## src/rtl/uart_tx_fifo.sv

```systemverilog
// First-word-fall-through byte FIFO between the host bus and the UART transmitter.
// Occupancy-based status flags are registered and sticky error flags feed the status register.
module uart_tx_fifo #(
    parameter int DATA_WIDTH      = 8,
    parameter int FIFO_DEPTH      = 32,
    parameter int ALMOST_FULL_LVL = 28,
    parameter int ADDR_W          = $clog2(FIFO_DEPTH),
    parameter int CNT_W           = $clog2(FIFO_DEPTH) + 1
) (
    input  logic                  clk,
    input  logic                  rst_n,
    input  logic [DATA_WIDTH-1:0] data_in,
    input  logic                  wr_req,
    output logic                  full,
    output logic                  almost_full,
    output logic [DATA_WIDTH-1:0] data_out,
    output logic                  fifo_available,
    input  logic                  fifo_rd,
    output logic [CNT_W-1:0]      occupancy,
    output logic                  overflow_err,
    output logic                  underflow_err,
    input  logic                  err_clr
);

    localparam logic [CNT_W-1:0] DEPTH_C = CNT_W'(FIFO_DEPTH);
    localparam logic [CNT_W-1:0] AF_C    = CNT_W'(ALMOST_FULL_LVL);

    logic [DATA_WIDTH-1:0] mem_q [FIFO_DEPTH];

    logic [ADDR_W:0]  wr_ptr_q, wr_ptr_d;
    logic [ADDR_W:0]  rd_ptr_q, rd_ptr_d;
    logic [CNT_W-1:0] occ_q, occ_d;
    logic             full_q, full_d;
    logic             af_q, af_d;
    logic             avail_q, avail_d;
    logic             ovf_q, ovf_d;
    logic             udf_q, udf_d;
    logic             wr_ack;
    logic             rd_ack;

    // Acceptance uses the registered flags, so a write to a full FIFO is never passed through by a same-cycle pop.
    assign wr_ack = wr_req & ~full_q;
    assign rd_ack = fifo_rd & avail_q;

    always_comb begin
        wr_ptr_d = wr_ptr_q;
        rd_ptr_d = rd_ptr_q;
        occ_d    = occ_q;
        if (wr_ack) begin
            wr_ptr_d = wr_ptr_q + 1'b1;
        end
        if (rd_ack) begin
            rd_ptr_d = rd_ptr_q + 1'b1;
        end
        case ({wr_ack, rd_ack})
            2'b10:   occ_d = occ_q + 1'b1;
            2'b01:   occ_d = occ_q - 1'b1;
            default: occ_d = occ_q;
        endcase
        full_d  = (occ_d == DEPTH_C);
        af_d    = (occ_d >= AF_C);
        avail_d = (occ_d != '0);
        // A new error event wins over a clear arriving in the same cycle.
        ovf_d   = (ovf_q & ~err_clr) | (wr_req & full_q);
        udf_d   = (udf_q & ~err_clr) | (fifo_rd & ~avail_q);
    end

    always_ff @(posedge clk or negedge rst_n) begin
        if (!rst_n) begin
            wr_ptr_q <= '0;
            rd_ptr_q <= '0;
            occ_q    <= '0;
            full_q   <= 1'b0;
            af_q     <= 1'b0;
            avail_q  <= 1'b0;
            ovf_q    <= 1'b0;
            udf_q    <= 1'b0;
        end else begin
            wr_ptr_q <= wr_ptr_d;
            rd_ptr_q <= rd_ptr_d;
            occ_q    <= occ_d;
            full_q   <= full_d;
            af_q     <= af_d;
            avail_q  <= avail_d;
            ovf_q    <= ovf_d;
            udf_q    <= udf_d;
        end
    end

    // Storage is deliberately left out of reset; only the pointers define validity.
    always_ff @(posedge clk) begin
        if (wr_ack) begin
            mem_q[wr_ptr_q[ADDR_W-1:0]] <= data_in;
        end
    end

    assign data_out       = mem_q[rd_ptr_q[ADDR_W-1:0]];
    assign fifo_available = avail_q;
    assign full           = full_q;
    assign almost_full    = af_q;
    assign occupancy      = occ_q;
    assign overflow_err   = ovf_q;
    assign underflow_err  = udf_q;

endmodule

```

## config.mk

```make
export PLATFORM = asap7
export DESIGN_NAME = uart_tx_fifo
export DESIGN_NICKNAME = d
export VERILOG_FILES = /design/src/rtl/uart_tx_fifo.sv
export SDC_FILE = /design/constraint.sdc
export NUM_CORES = 1
export LEC_CHECK = 0
export ABC_AREA = 1
export BUFFER_PORTS_ARGS = -buffer_cell BUFx2_ASAP7_75t_R
export CORE_MARGIN = 1
export CORE_UTILIZATION = 50
export CORNER = TC
export CTS_CLUSTER_DIAMETER = 30
export DETAILED_ROUTE_END_ITERATION = 12
export PLACE_DENSITY = 0.68
export SLEW_MARGIN = 20
export SYNTH_ARGS = -nofsm -noshare
export SYNTH_HDL_FRONTEND = slang
export SYNTH_SLANG_ARGS = --single-unit
```

## constraint.sdc

```tcl
# times in ps, capacitances in fF
create_clock -name clk -period 500 [get_ports clk]
set_clock_uncertainty 20 [all_clocks]
set_input_delay 25 -clock clk [delete_from_list [all_inputs] [get_ports clk]]
set_output_delay 25 -clock clk [all_outputs]
set_load 3 [all_outputs]
```

; Yosys cells after proc, flatten, opt, wreduce, memory -nomap -nowiden
; Memory sizes are Yosys's and may differ from the RTL's.
; Index checks and enable logic that the tools add are counted.
[word_totals]
mem_count = 1
elab_cells = 32
out_inout_bits = 19
mem_bits_rw = 256
reg_bits = 23
inputBits = 13
[memory_table]
columns = memory, depth, word_bits, read_ports, rd_ports_with_merged_regs, wr, line_no
row1 = mem_q, 32, 8, 1, 0, 1, 28  ; logic [DATA_WIDTH-1:0] mem_q [FIFO_DEPTH];
[classes]
eq_ne = 3
n_mux = 3
bitwise = 11
addsub = 4
n_reduce_logical = 1
order_cmp = 1
[ops]
columns = operator, count
row1 = 6-bit by 1-bit adder with 6-bit output (second input constant), 3
row2 = 6-bit one-hot mux with 2 select lines, 1
row3 = 1-bit AND, 6
row4 = 6-bit == test (second input constant), 1
row5 = 6-bit by 5-bit greater-or-equal comparator with 1-bit output (second input constant), 1
row6 = 6-bit nonzero test, 1
row7 = 6-bit by 1-bit subtractor with 6-bit output (second input constant), 1
row8 = 1-bit inverter, 3
row9 = 2-bit by 1-bit == test with 1-bit output (second input constant), 1
row10 = 2-bit == test (second input constant), 1
row11 = 1-bit two-way mux, 2
row12 = 1-bit bitwise OR, 2

; Logic depth before layout (Yosys ltp)
; Gate-level depths: netlist of run 1.
[depth]
word_depth = 5
ltp_mapped = 12
ltp_nobuf = 12

; Worst setup path after synthesis of run 1
; Ideal clock, no wire load.
[synth_timing]
kind = register to register
from = register avail_q (netlist: fifo_available)
to = register avail_q (netlist: fifo_available)
stages_incl_launch_ff = 12
t_required_ps = 454.0
path_slack_ps = 151.8
arrival_ps = 302.2
path_cell_list = DFFASRHQNx1 INVx4 NAND2x2 NOR2x2 FAx1 NAND2x2 NAND2x2 NAND2x1 AOI21x1 NAND2x1 NOR2x1 NAND2x1
[synth_via]
elab_chain_len = 4
[synth_rtl]
columns = element, line_no
row1 = from (decl), 35  ; logic avail_q, avail_d;
row2 = from (signal assigned), 84  ; avail_q <= avail_d;
row3 = 1-bit AND *, 43  ; assign rd_ack = fifo_rd & avail_q;
row4 = 2-bit by 1-bit == test with 1-bit output / 2-bit == test (equally long branches), 55  ; case ({wr_ack, rd_ack})
row5 = 6-bit one-hot mux with 2 select lines *, 55
row6 = 6-bit nonzero test *, 62  ; avail_d = (occ_d != '0);
row7 = named net avail_d, 35
; The timed path passes the listed nets; every way through them passes the cells marked *.
; A chain may end at the register's enable or synchronous reset.

; Worst setup path after layout of run 1
[layout_timing]
from = register rd_ptr_q[0]
to = output port data_out[5]
[layout_via]
elab_chain_len = 1
[layout_rtl]
columns = element, line_no
row1 = from (decl), 31  ; logic [ADDR_W:0] rd_ptr_q, rd_ptr_d;
row2 = from (signal assigned), 80  ; rd_ptr_q <= rd_ptr_d;
row3 = memory read 32 x 8 bit, -
row4 = to (decl), 16  ; output logic [DATA_WIDTH-1:0] data_out,
; Every way passes these cells.

==> key figures, run 1 <==
Detailed routing
  – Detail Route Antenna Nets: 0
  – DR WL/cell: 2.57 microns
  – Vias/cell: 7.75
  – Via count: 13021
  – Post-route DRC: 0
  – Drt first pass iters: 4
  – WL final: 4.33 mm
  – Iter 0 DRT Violations: 328

Min path
  – Worst hold path class: in -> reg
  – Worst Hold Depth: 4

GRT
  – Vias in the first global route: 11489
  – Overall Global Routing Usage: 11.4%
  – Largest net degree at the start of global routing: 65
  – First-pass GRT wire length: 6.50 mm
  – Grt ovf: 0

Layout
  – # nets final: 1530
  – Ant diodes: 0
  – Commonest cells after routing, fill and taps aside: 256 x DFFHQNx1, 221 x AO21x1, 193 x NAND2x1
  – Share of cells above drive strength 1: 25.5%
  – Most common cell after layout, fill and taps aside: DFFHQNx1
  – Synth-to-layout area growth: 6.43%
  – Final Cell Area: 204 sq um
  – Post-layout util: 53.8%

STA
  – Pins Over Slew Limit: 0
  – Final setup viols: 0
  – TNS Setup: 0 ps
  – Slew HR: 23.6%
  – Final min period: 480 ps
  – Final worst-path cycle share: 95.9%
  – Worst slew pin tran: 245 ps
  – RSZ-0062 raised after global routing: false
  – Final hold slack: 5.46 ps
  – Post-route setup slack: 20.3 ps
  – Hold Vio Cnt, Final: 0
  – Max Freq: 2080 MHz

Worst setup path
  – CP delay by family, top: compound AO/OA/AOI/OAI gates
  – CP Class: reg -> out
  – Critical-path maximum fanout: 32
  – CP Data Arrival Time: 435 ps
  – CP Capture Type: primary output
  – Critical path depth: 8
  – CP Buf/Inv Count: 2
  – Crit start category: flop
  – Req. time, crit path: 455 ps
  – Critical-path cell list: BUFx4 > NAND2x2 > OA21x2 > OA21x2 > AOI221x1 > OAI21x1 > OAI21x1 > BUFx2
  – Worst stage delay on the critical path: 72 ps
  – CP max-delay cell: DFFASRHQNx1
  – R2R cell count: 7

Clock tree
  – Sink Count: 277
  – TritonCTS Buffers: 35
  – Clock Path Buffers: 3
  – CTS tree: done
  – CTS Root Buffer Type: BUFx4
  – H-tree depth: 2
  – Worst skew pair latency: 98 ps
  – Clock transition at path regs: 15 ps

Run
  – Max Cap Viol: 0

Yosys
  – Primary FF master, synth: DFFHQNx1
  – Synthesized area: 192 sq um
  – Mapped Cells: 1475
  – Async set-reset flop share out of synthesis: 7.58%
  – Synth cell types: 36
  – YS warnings: 1
  – Flops & latches, synth: 277
  – Syn avg cell area: 0.130 sq um
  – Seq/Total Area, Yosys: 43.1%

Place
  – Port Buf Inserts: 31
  – Post-place setup slack: 101 ps
  – Routability congestion estimate: 0.572
  – Detailed Place HPWL: 2.67 mm
  – Placed cell area: 192 sq um

Power and ir drop
  – Max rail drop VDD: 0.00499 V
  – P per Cell Area: 16700 mW/mm^2
  – Leak Pwr: 0.162 uW

Outcome
  – Status: finished, final reports clean

Die
  – Placeable Area: 379 sq um
  – Die width: 21.6 microns
  – Die ar.: 465 sq um
  – Die height: 21.6 microns
  – Cell Rows: 72
  – I/O Pins: 32
  – Initial Util: 50.5%
## worst paths after layout
kind / startpoint / endpoint / slack, ps
max reg2reg: full$_DFF_PN0_ / mem_q[23][6]$_DFFE_PP_ / 103
min reg2reg: mem_q[27][3]$_DFFE_PP_ / mem_q[27][3]$_DFFE_PP_ / 45
max in group asynchronous: rst_n / occupancy[2]$_DFF_PN0_ / 412
max: rd_ptr_q[0]$_DFFE_PN0P_ / data_out[5] / 20
min in group asynchronous: rst_n / wr_ptr_q[2]$_DFFE_PN0P_ / 15
min: data_in[2] / mem_q[29][2]$_DFFE_PP_ / 5
## Yosys cell counts (2+ instances only)
cell | n | share of area, %
DFFHQNx1 | 256 | 39
AO21x1 | 221 | 10
NAND2x1 | 194 | 8.9
OA21x2 | 182 | 9.7
INVx1 | 161 | 3.7
NOR2x1 | 148 | 6.8
BUFx2 | 101 | 3.8
AOI221x1 | 34 | 3.6
OAI21x1 | 27 | 1.6
AO221x1 | 21 | 1.6
DFFASRHQNx1 | 21 | 4.2
AND3x1 | 16 | 0.73
OA211x2 | 16 | 0.97
XOR2x2 | 11 | 0.92
AOI21x1 | 8 | 0.49
NAND2x2 | 8 | 0.61
OR3x1 | 7 | 0.32
OA221x2 | 6 | 0.73
AND2x2 | 5 | 0.23
AND4x1 | 3 | 0.16
INVx2 | 3 | 0.091
NOR2x2 | 3 | 0.23
AND2x4 | 2 | 0.15
AO22x1 | 2 | 0.14
AOI22x1 | 2 | 0.15
BUFx3 | 2 | 0.091
BUFx6f | 2 | 0.15
INVx4 | 2 | 0.091
NAND3x1 | 2 | 0.17
NOR3x1 | 2 | 0.17
XOR2x1 | 2 | 0.18
## layer usage
layer / vias to the layer above / wire length [microns] / global-route usage, % / part of all wire, %
M6: 0 / 2 / 0 / 0.046
M4: 109 / 412 / 2.90 / 9.5
M3: 736 / 2100 / 23.3 / 49
M2: 7250 / 1680 / 26.5 / 39
M1: 4922 / - / - / -
M7: - / 0 / 0 / 0
M5: 4 / 135 / 2.73 / 3.1
## worst min-delay path: cells and delay by family
family | cells | cell delay, ps
compound gates | 1 | 34
buf+inv | 3 | 76
## kinds of logic (layout without fill, tap and decap cells)
kind of cell	Yosys count	in the layout	share of synthesized area (%)
xor gates and xnor gates	13	13	1.10
DFF	277	277	43.1
other	1	21	0.0228
buffers and inverters	272	314	7.99
adders and majority gates	1	1	0.107
AOI/OAI and AO/OA	520	520	29.2
and+or+nand+nor	391	391	18.4
## flip-flops by register name, indices dropped and copies added, names as in the netlist
| signal | flops |
|---|---|
| rd_ptr_q | 5 |
| underflow_err | 1 |
| almost_full | 1 |
| occupancy | 6 |
| full | 1 |
| overflow_err | 1 |
| wr_ptr_q | 5 |
| mem_q | 256 |
| fifo_available | 1 |
## through the flow
step	instances	total power, uW
floorplan	1495	2670
global placement	1580	2870
detailed placement	1580	2880
CTS	1679	3390
global route	1681	3510
finish	1681	3400
## timing repair
| item | CTS | global route |
|---|---|---|
| endpoints found under the setup margin | 5 | 8 |
| pin swaps | 0 | 1 |
| resized for setup | 3 | 10 |
| endpoints found under the hold margin | 171 | 1 |
| setup buffers | 0 | 1 |
| hold buffers | 41 | 1 |
## layout make-up
| type | count | area, sq um |
|---|---|---|
| Clock buffer | 57 | 7.87 |
| Clock inverter | 1 | 0.0729 |
| Fill cell | 1990 | 175 |
| Inverter | 167 | 7.51 |
| Multi-Input combinational cell | 925 | 93.7 |
| Sequential cell | 277 | 82.6 |
| Tap cell | 144 | 4.20 |
| Tie cell | 21 | 0.919 |
| Timing Repair Buffer | 89 | 6.97 |
## power breakdown
| group | internal (uW) | switching, uW |
|---|---|---|
| clock | 285 | 232 |
| combinational | 735 | 826 |
| sequential | 1170 | 153 |
No activity file was read; power rests on OpenSTA's default activity.
==> inputs of run 2 (changes only) <==
--- a/config.mk
+++ b/config.mk
@@ -13,6 +13,7 @@
 export CTS_CLUSTER_DIAMETER = 30
 export DETAILED_ROUTE_END_ITERATION = 12
 export PLACE_DENSITY = 0.68
+export RECOVER_POWER = 25
 export SLEW_MARGIN = 20
 export SYNTH_ARGS = -nofsm -noshare
 export SYNTH_HDL_FRONTEND = slang
==> run 2 against run 1 <==
Effect of this change:
- die area did not move
- wire length rose by 0.21%
- final cell count did not move
- global-route usage did not move
- largest cell class unchanged
- sequential power barely moved
- critical endpoint unchanged
- sequential cell count did not move
- fmax fell by 0.12%
- via count rose by 0.62%
==> key figures, run 2 (synthesis results as in run 1) <==
Detailed routing
  – WL final: 4.34 mm (+0.21%)
  – Detail Route Antenna Nets: 0 (unchanged)
  – Via count: 13102 (+0.62%)
  – Iter 0 DRT Violations: 317 (-3.4%)
  – Vias/cell: 7.79 (+0.62%)
  – Drt first pass iters: 4 (unchanged)
  – DR WL/cell: 2.58 microns (+0.21%)
  – Post-route DRC: 0 (unchanged)

STA
  – Final hold slack: 5.53 ps (+0.0739 ps)
  – Final min period: 480 ps (+0.553 ps)
  – Hold Vio Cnt, Final: 0 (unchanged)
  – RSZ-0062 raised after global routing: false
  – Post-route setup slack: 19.8 ps (-0.553 ps)
  – Final setup viols: 0 (unchanged)
  – TNS Setup: 0 ps (unchanged)
  – Max Freq: 2080 MHz (-0.12%)
  – Slew HR: 23.7% (+0.098 points)
  – Pins Over Slew Limit: 0 (unchanged)
  – Worst slew pin tran: 244 ps (-0.314 ps)
  – Final worst-path cycle share: 96.0% (+0.11 points)

Power and ir drop
  – Sw Pwr: 1210 uW (+0.11%)
  – P_int: 2190 uW (about the same)
  – Sw frac: 35.7% (+0.036 points)
  – Comb power frac: 45.9% (about the same)
  – Reg power frac: 38.9% (about the same)
  – Clk pwr share: 15.2% (about the same)
  – Max rail drop VDD: 0.00497 V (-0.27%)
  – P per Cell Area: 16700 mW/mm^2 (+0.15%)
  – Leak Pwr: 0.162 uW (-0.19%)

Die
  – Die height: 21.6 microns (unchanged)
  – Die ar.: 465 sq um (unchanged)
  – I/O Pins: 32 (unchanged)
  – Placeable Area: 379 sq um (unchanged)
  – Die width: 21.6 microns (unchanged)
  – Cell Rows: 72 (unchanged)
  – Initial Util: 50.5% (unchanged)

Clock tree
  – CTS tree: done
  – H-tree depth: 2 (unchanged)
  – Sink Count: 277 (unchanged)
  – Clock transition at path regs: 15 ps (about the same)
  – CTS Root Buffer Type: BUFx4
  – Clock Path Buffers: 3 (unchanged)
  – Worst skew pair latency: 97 ps (about the same)
  – TritonCTS Buffers: 35 (unchanged)

GRT
  – Largest net degree at the start of global routing: 65 (unchanged)
  – Grt ovf: 0 (unchanged)
  – First-pass GRT wire length: 6.50 mm (unchanged)
  – Vias in the first global route: 11489 (unchanged)
  – Overall Global Routing Usage: 11.4% (unchanged)

Worst setup path
  – CP Capture Point: data_out[5]
  – Critical-path cell list: BUFx4 > NAND2x2 > OA21x2 > OA21x2 > AOI221x1 > OAI21x1 > OAI21x1 > BUFx2
  – Req. time, crit path: 455 ps (about the same)
  – Worst r2r dst: mem_q[23][6]$_DFFE_PP_
  – R2R cell count: 7 (unchanged)
  – Worst stage delay on the critical path: 72 ps (about the same)
  – CP max-delay cell: DFFASRHQNx1
  – CP delay by family, top: compound AO/OA/AOI/OAI gates
  – Crit start category: flop
  – R2R Setup Slk: 97 ps (-6 ps)
  – CP Data Arrival Time: 435 ps (about the same)
  – Worst setup path startpoint: rd_ptr_q[0]$_DFFE_PN0P_
  – CP Class: reg -> out
  – CP Buf/Inv Count: 2 (unchanged)
  – Critical path depth: 8 (unchanged)
  – R2r startpoint: full$_DFF_PN0_
  – CP Capture Type: primary output
  – Critical-path maximum fanout: 32 (unchanged)

Layout
  – Share of cells above drive strength 1: 25.2% (-0.26 points)
  – Commonest cells after routing, fill and taps aside: 256 x DFFHQNx1, 221 x AO21x1, 194 x NAND2x1
  – Synth-to-layout area growth: 6.29%
  – Most common cell after layout, fill and taps aside: DFFHQNx1
  – Ant diodes: 0 (unchanged)
  – Max FFs per register: 256 (unchanged)
  – # nets final: 1530 (unchanged)

Place
  – Detailed Place HPWL: 2.67 mm (unchanged)
  – Port Buf Inserts: 31 (unchanged)
  – Post-place setup slack: 101 ps (unchanged)
  – Routability congestion estimate: 0.572 (unchanged)

Run
  – Max Cap Viol: 0 (unchanged)

Outcome
  – Status: finished, final reports clean

Min path
  – Worst hold path class: in -> reg
## run 2: worst min path at each step
stage	start	end	slack, ps	cells after the start
floorplan	rst_n	almost_full$_DFF_PN0_	-16	0
global placement	rst_n	rd_ptr_q[3]$_DFFE_PN0P_	25	1
detailed placement	rst_n	rd_ptr_q[3]$_DFFE_PN0P_	25	1
CTS	data_in[2]	mem_q[4][2]$_DFFE_PP_	0.2	4
global route	fifo_rd	underflow_err$_DFF_PN0_	-0.7	6
finish	data_in[3]	mem_q[22][3]$_DFFE_PP_	6	4
## run 2: routing by layer
layer | track usage (%) | routed length (microns) | up-vias | share of wire (%)
M1 | - | - | 4922 | -
M4 | 2.90 | 417 | 99 | 9.6
M5 | 2.73 | 134 | 0 | 3.1
M6 | 0 | 0 | 0 | 0
M2 | 26.5 | 1680 | 7312 | 39
M7 | 0 | 0 | - | 0
M3 | 23.3 | 2110 | 769 | 49
## run 2: per-stage QoR
| step | power (uW) | instances | cell area, sq um | util (%) |
|---|---|---|---|---|
| after floorplan | 2670 | 1495 | 192 | - |
| after CTS | 3390 | 1679 | 203 | 53.7 |
| after detailed placement | 2880 | 1580 | 192 | 50.8 |
| after global routing | 3510 | 1681 | 204 | 53.7 |
| final | 3400 | 1681 | 204 | 53.7 |
| after global placement | 2870 | 1580 | 192 | 50.8 |
## run 2: power by group through the flow
stage	registers [uW]	clock network, uW	logic, uW
4_1_cts	1330	519	1550
3_5_place_dp	1350	0	1530
6_report	1320	517	1560
5_1_grt	1340	542	1630
2_1_floorplan	1330	0	1340
3_3_place_gp	1350	0	1520
## run 2: worst reg2reg max path, stage by stage, from the launching register on
cell and delay (ps):
DFFASRHQNx1 66, AND2x2 39, AND3x1 73, AND2x4 42, AND3x1 82, NOR2x1 31
AO21x1 26, BUFx2 19
## run 2: area by class of cell
type,count,area [sq um]
well taps,144,4.20
tie cells,21,0.919
flip-flops and latches,277,82.6
repair buffers,89,6.95
clock buffers,57,7.87
inverters,167,7.48
multi-input cells,925,93.5
clock inverters,1,0.0729
fillers,1991,175
## run 2: repair_timing
item,4_1_cts,5_1_grt
setup buffers,0,1
pin swaps,0,1
endpoints found under the hold margin,171,1
hold buffers,41,1
endpoints found under the setup margin,5,8
gates resized for setup,3,10
==> inputs of run 3 (changes only) <==
==> constraint.sdc (replaced) <==
# times in ps, capacitances in fF
create_clock -name clk -period 500 [get_ports clk]
set_clock_uncertainty 20 [all_clocks]
set_input_delay 50 -clock clk [delete_from_list [all_inputs] [get_ports clk]]
set_output_delay 50 -clock clk [all_outputs]
set_load 3 [all_outputs]
==> run 3 against run 2 <==
Effect of this change:
- first-iteration DRC count is 5.0% lower
- sequential share of layout area is 0.20 points higher
- fmax is 1.2% lower
- global-route usage is 0.27 points lower
- sequential power hardly changed
- clock power hardly changed
- clock-buffer cell count stayed put
- register-to-register slack better by 11 ps
- combinational power hardly changed
- critical path depth stayed put
- via count is 1.2% lower
- critical endpoint unchanged
- largest cell class unchanged
- highest routed layer unchanged
==> key figures, run 3 (synthesis results as in run 1) <==
Detailed routing
  – Iter 0 DRT Violations: 301 (-5.0%)
  – Detail Route Antenna Nets: 0 (unchanged)
  – Vias/cell: 7.78 (-0.23%)
  – M4 routed WL: 370 microns (-11%)
  – Via count: 12947 (-1.2%)
  – Top routing layer used: M5
  – Routed length on M2: 1.66 mm (-1.1%)
  – Routed wl M3: 2.12 mm (+0.62%)
  – Post-route DRC: 0 (unchanged)
  – WL final: 4.25 mm (-2.0%)
  – Drt first pass iters: 4 (unchanged)
  – DR WL/cell: 2.55 microns (-1.0%)

Die
  – Die ar.: 465 sq um (unchanged)
  – Die width: 21.6 microns (unchanged)
  – Die height: 21.6 microns (unchanged)
  – I/O Pins: 32 (unchanged)
  – Placeable Area: 379 sq um (unchanged)
  – Initial Util: 50.5% (unchanged)
  – Cell Rows: 72 (unchanged)

Place
  – Port Buf Inserts: 31 (unchanged)
  – Post-place setup slack: 87.7 ps (-13.1 ps)
  – Post-Place Cells: 1581 (+0.063%)
  – Detailed Place HPWL: 2.69 mm (+0.58%)
  – Routability congestion estimate: 0.564 (-1.3%)

Layout
  – Ant diodes: 0 (unchanged)
  – Fill cells: 2002 (+0.55%)
  – Share of cells above drive strength 1: 24.7% (-0.59 points)
  – Fin cells: 1665 (-0.95%)
  – Synth-to-layout area growth: 5.76%
  – Most common cell after layout, fill and taps aside: DFFHQNx1
  – Commonest cells after routing, fill and taps aside: 256 x DFFHQNx1, 221 x AO21x1, 193 x NAND2x1
  – # nets final: 1514 (-1.0%)
  – Max FFs per register: 256 (unchanged)

STA
  – TNS Setup: 0 ps (unchanged)
  – Worst slew pin tran: 197 ps (-46.8 ps)
  – Slew HR: 38.3% (+15 points)
  – Final setup viols: 0 (unchanged)
  – Final min period: 486 ps (+6.07 ps)
  – Max Freq: 2060 MHz (-1.2%)
  – Hold Vio Cnt, Final: 0 (unchanged)
  – Final hold slack: 8.96 ps (+3.43 ps)
  – Final worst-path cycle share: 97.3% (+1.2 points)
  – Pins Over Slew Limit: 0 (unchanged)
  – Post-route setup slack: 13.7 ps (-6.07 ps)

Power and ir drop
  – Max rail drop VDD: 0.00470 V (-5.6%)
  – Leak Pwr: 0.161 uW (-0.62%)
  – Pwr Total: 3390 uW (-0.37%)
  – P per Cell Area: 16700 mW/mm^2 (+0.13%)

Worst setup path
  – CP Data Arrival Time: 416 ps (-19 ps)
  – Req. time, crit path: 430 ps (-25 ps)
  – CP Class: reg -> out
  – CP Capture Type: primary output
  – Critical-path maximum fanout: 35 (+9.4%)
  – Crit start category: flop

GRT
  – First-pass GRT wire length: 6.41 mm (-1.3%)
  – Overall Global Routing Usage: 11.1% (-0.27 points)
  – Grt ovf: 0 (unchanged)
  – Vias in the first global route: 11369 (-1.0%)
  – Largest net degree at the start of global routing: 52 (-20%)

Clock tree
  – CTS tree: done
  – H-tree depth: 2 (unchanged)
  – Clock Path Buffers: 3 (unchanged)
  – Sink Count: 277 (unchanged)
  – Clock transition at path regs: 15 ps (about the same)
  – CTS Root Buffer Type: BUFx4
  – TritonCTS Buffers: 35 (unchanged)
  – Worst skew pair latency: 94 ps (-4 ps)

Outcome
  – Status: finished, final reports clean

Run
  – Max Cap Viol: 0 (unchanged)

Min path
  – Worst hold path class: in -> reg
## run 3: cell types whose count changed in the layout (fill, tap and decap cells not counted), sizes merged
cell,change
BUF,-16
## run 3: metal layers
metal  vias to the layer above  GRT usage (%)
M1                        4891              -
M2                        7223           26.1
M3                         730           23.6
M4                         103           2.10
M5                           0           1.90
M6                           0              0
M7                           -              0
## run 3: worst paths after layout
path	start	to	slack, ps	cells after the start
max in group asynchronous	rst_n	rd_ptr_q[0]$_DFFE_PN0P_	418	5
worst max-delay path	rd_ptr_q[0]$_DFFE_PN0P_	data_out[5]	14	8
worst min-delay path	wr_req	wr_ptr_q[0]$_DFFE_PN0P_	9	4
worst min register to register	mem_q[22][5]$_DFFE_PP_	mem_q[22][5]$_DFFE_PP_	45	2
worst max register to register	full$_DFF_PN0_	mem_q[23][5]$_DFFE_PP_	108	6
min in group asynchronous	rst_n	occupancy[2]$_DFF_PN0_	14	5
## run 3: repair_timing
item                                    CTS  global route
hold endpoints to repair                139             2
endpoints found under the setup margin    8             6
setup buffers                             1             2
resized for setup                         3             8
hold buffers                             22             1
gates cloned                              0             0
## run 3: stage by stage
step | instance area (sq um) | util [%]
5_1_grt | 203 | 53.5
3_3_place_gp | 193 | 50.8
4_1_cts | 202 | 53.3
6_report | 203 | 53.5
3_5_place_dp | 193 | 50.8
2_1_floorplan | 192 | -
## run 3: critical path, stage by stage (launching register included)
cell and delay [ps]:
DFFASRHQNx1 81, INVx2 22, BUFx4 55, OA21x2 36
OA21x2 23, OAI21x1 9, OA22x2 36, OAI21x1 17
BUFx2 33
## run 3: cell type report
class / count / area (sq um) / area share, %
tie: 21 / 0.919 / 0.453
inverter: 167 / 7.49 / 3.70
multi-input combinational: 925 / 93.6 / 46.2
sequential: 277 / 82.6 / 40.8
clock inverter: 1 / 0.0729 / 0.0360
tap: 144 / 4.20 / 2.07
timing repair buffer: 73 / 5.80 / 2.86
clock buffer: 57 / 7.83 / 3.87
## run 3: report_power, final
part	switching (uW)	internal, uW	total, uW
sequential	154	1170	1320
clock	231	283	514
combinational	820	732	1550
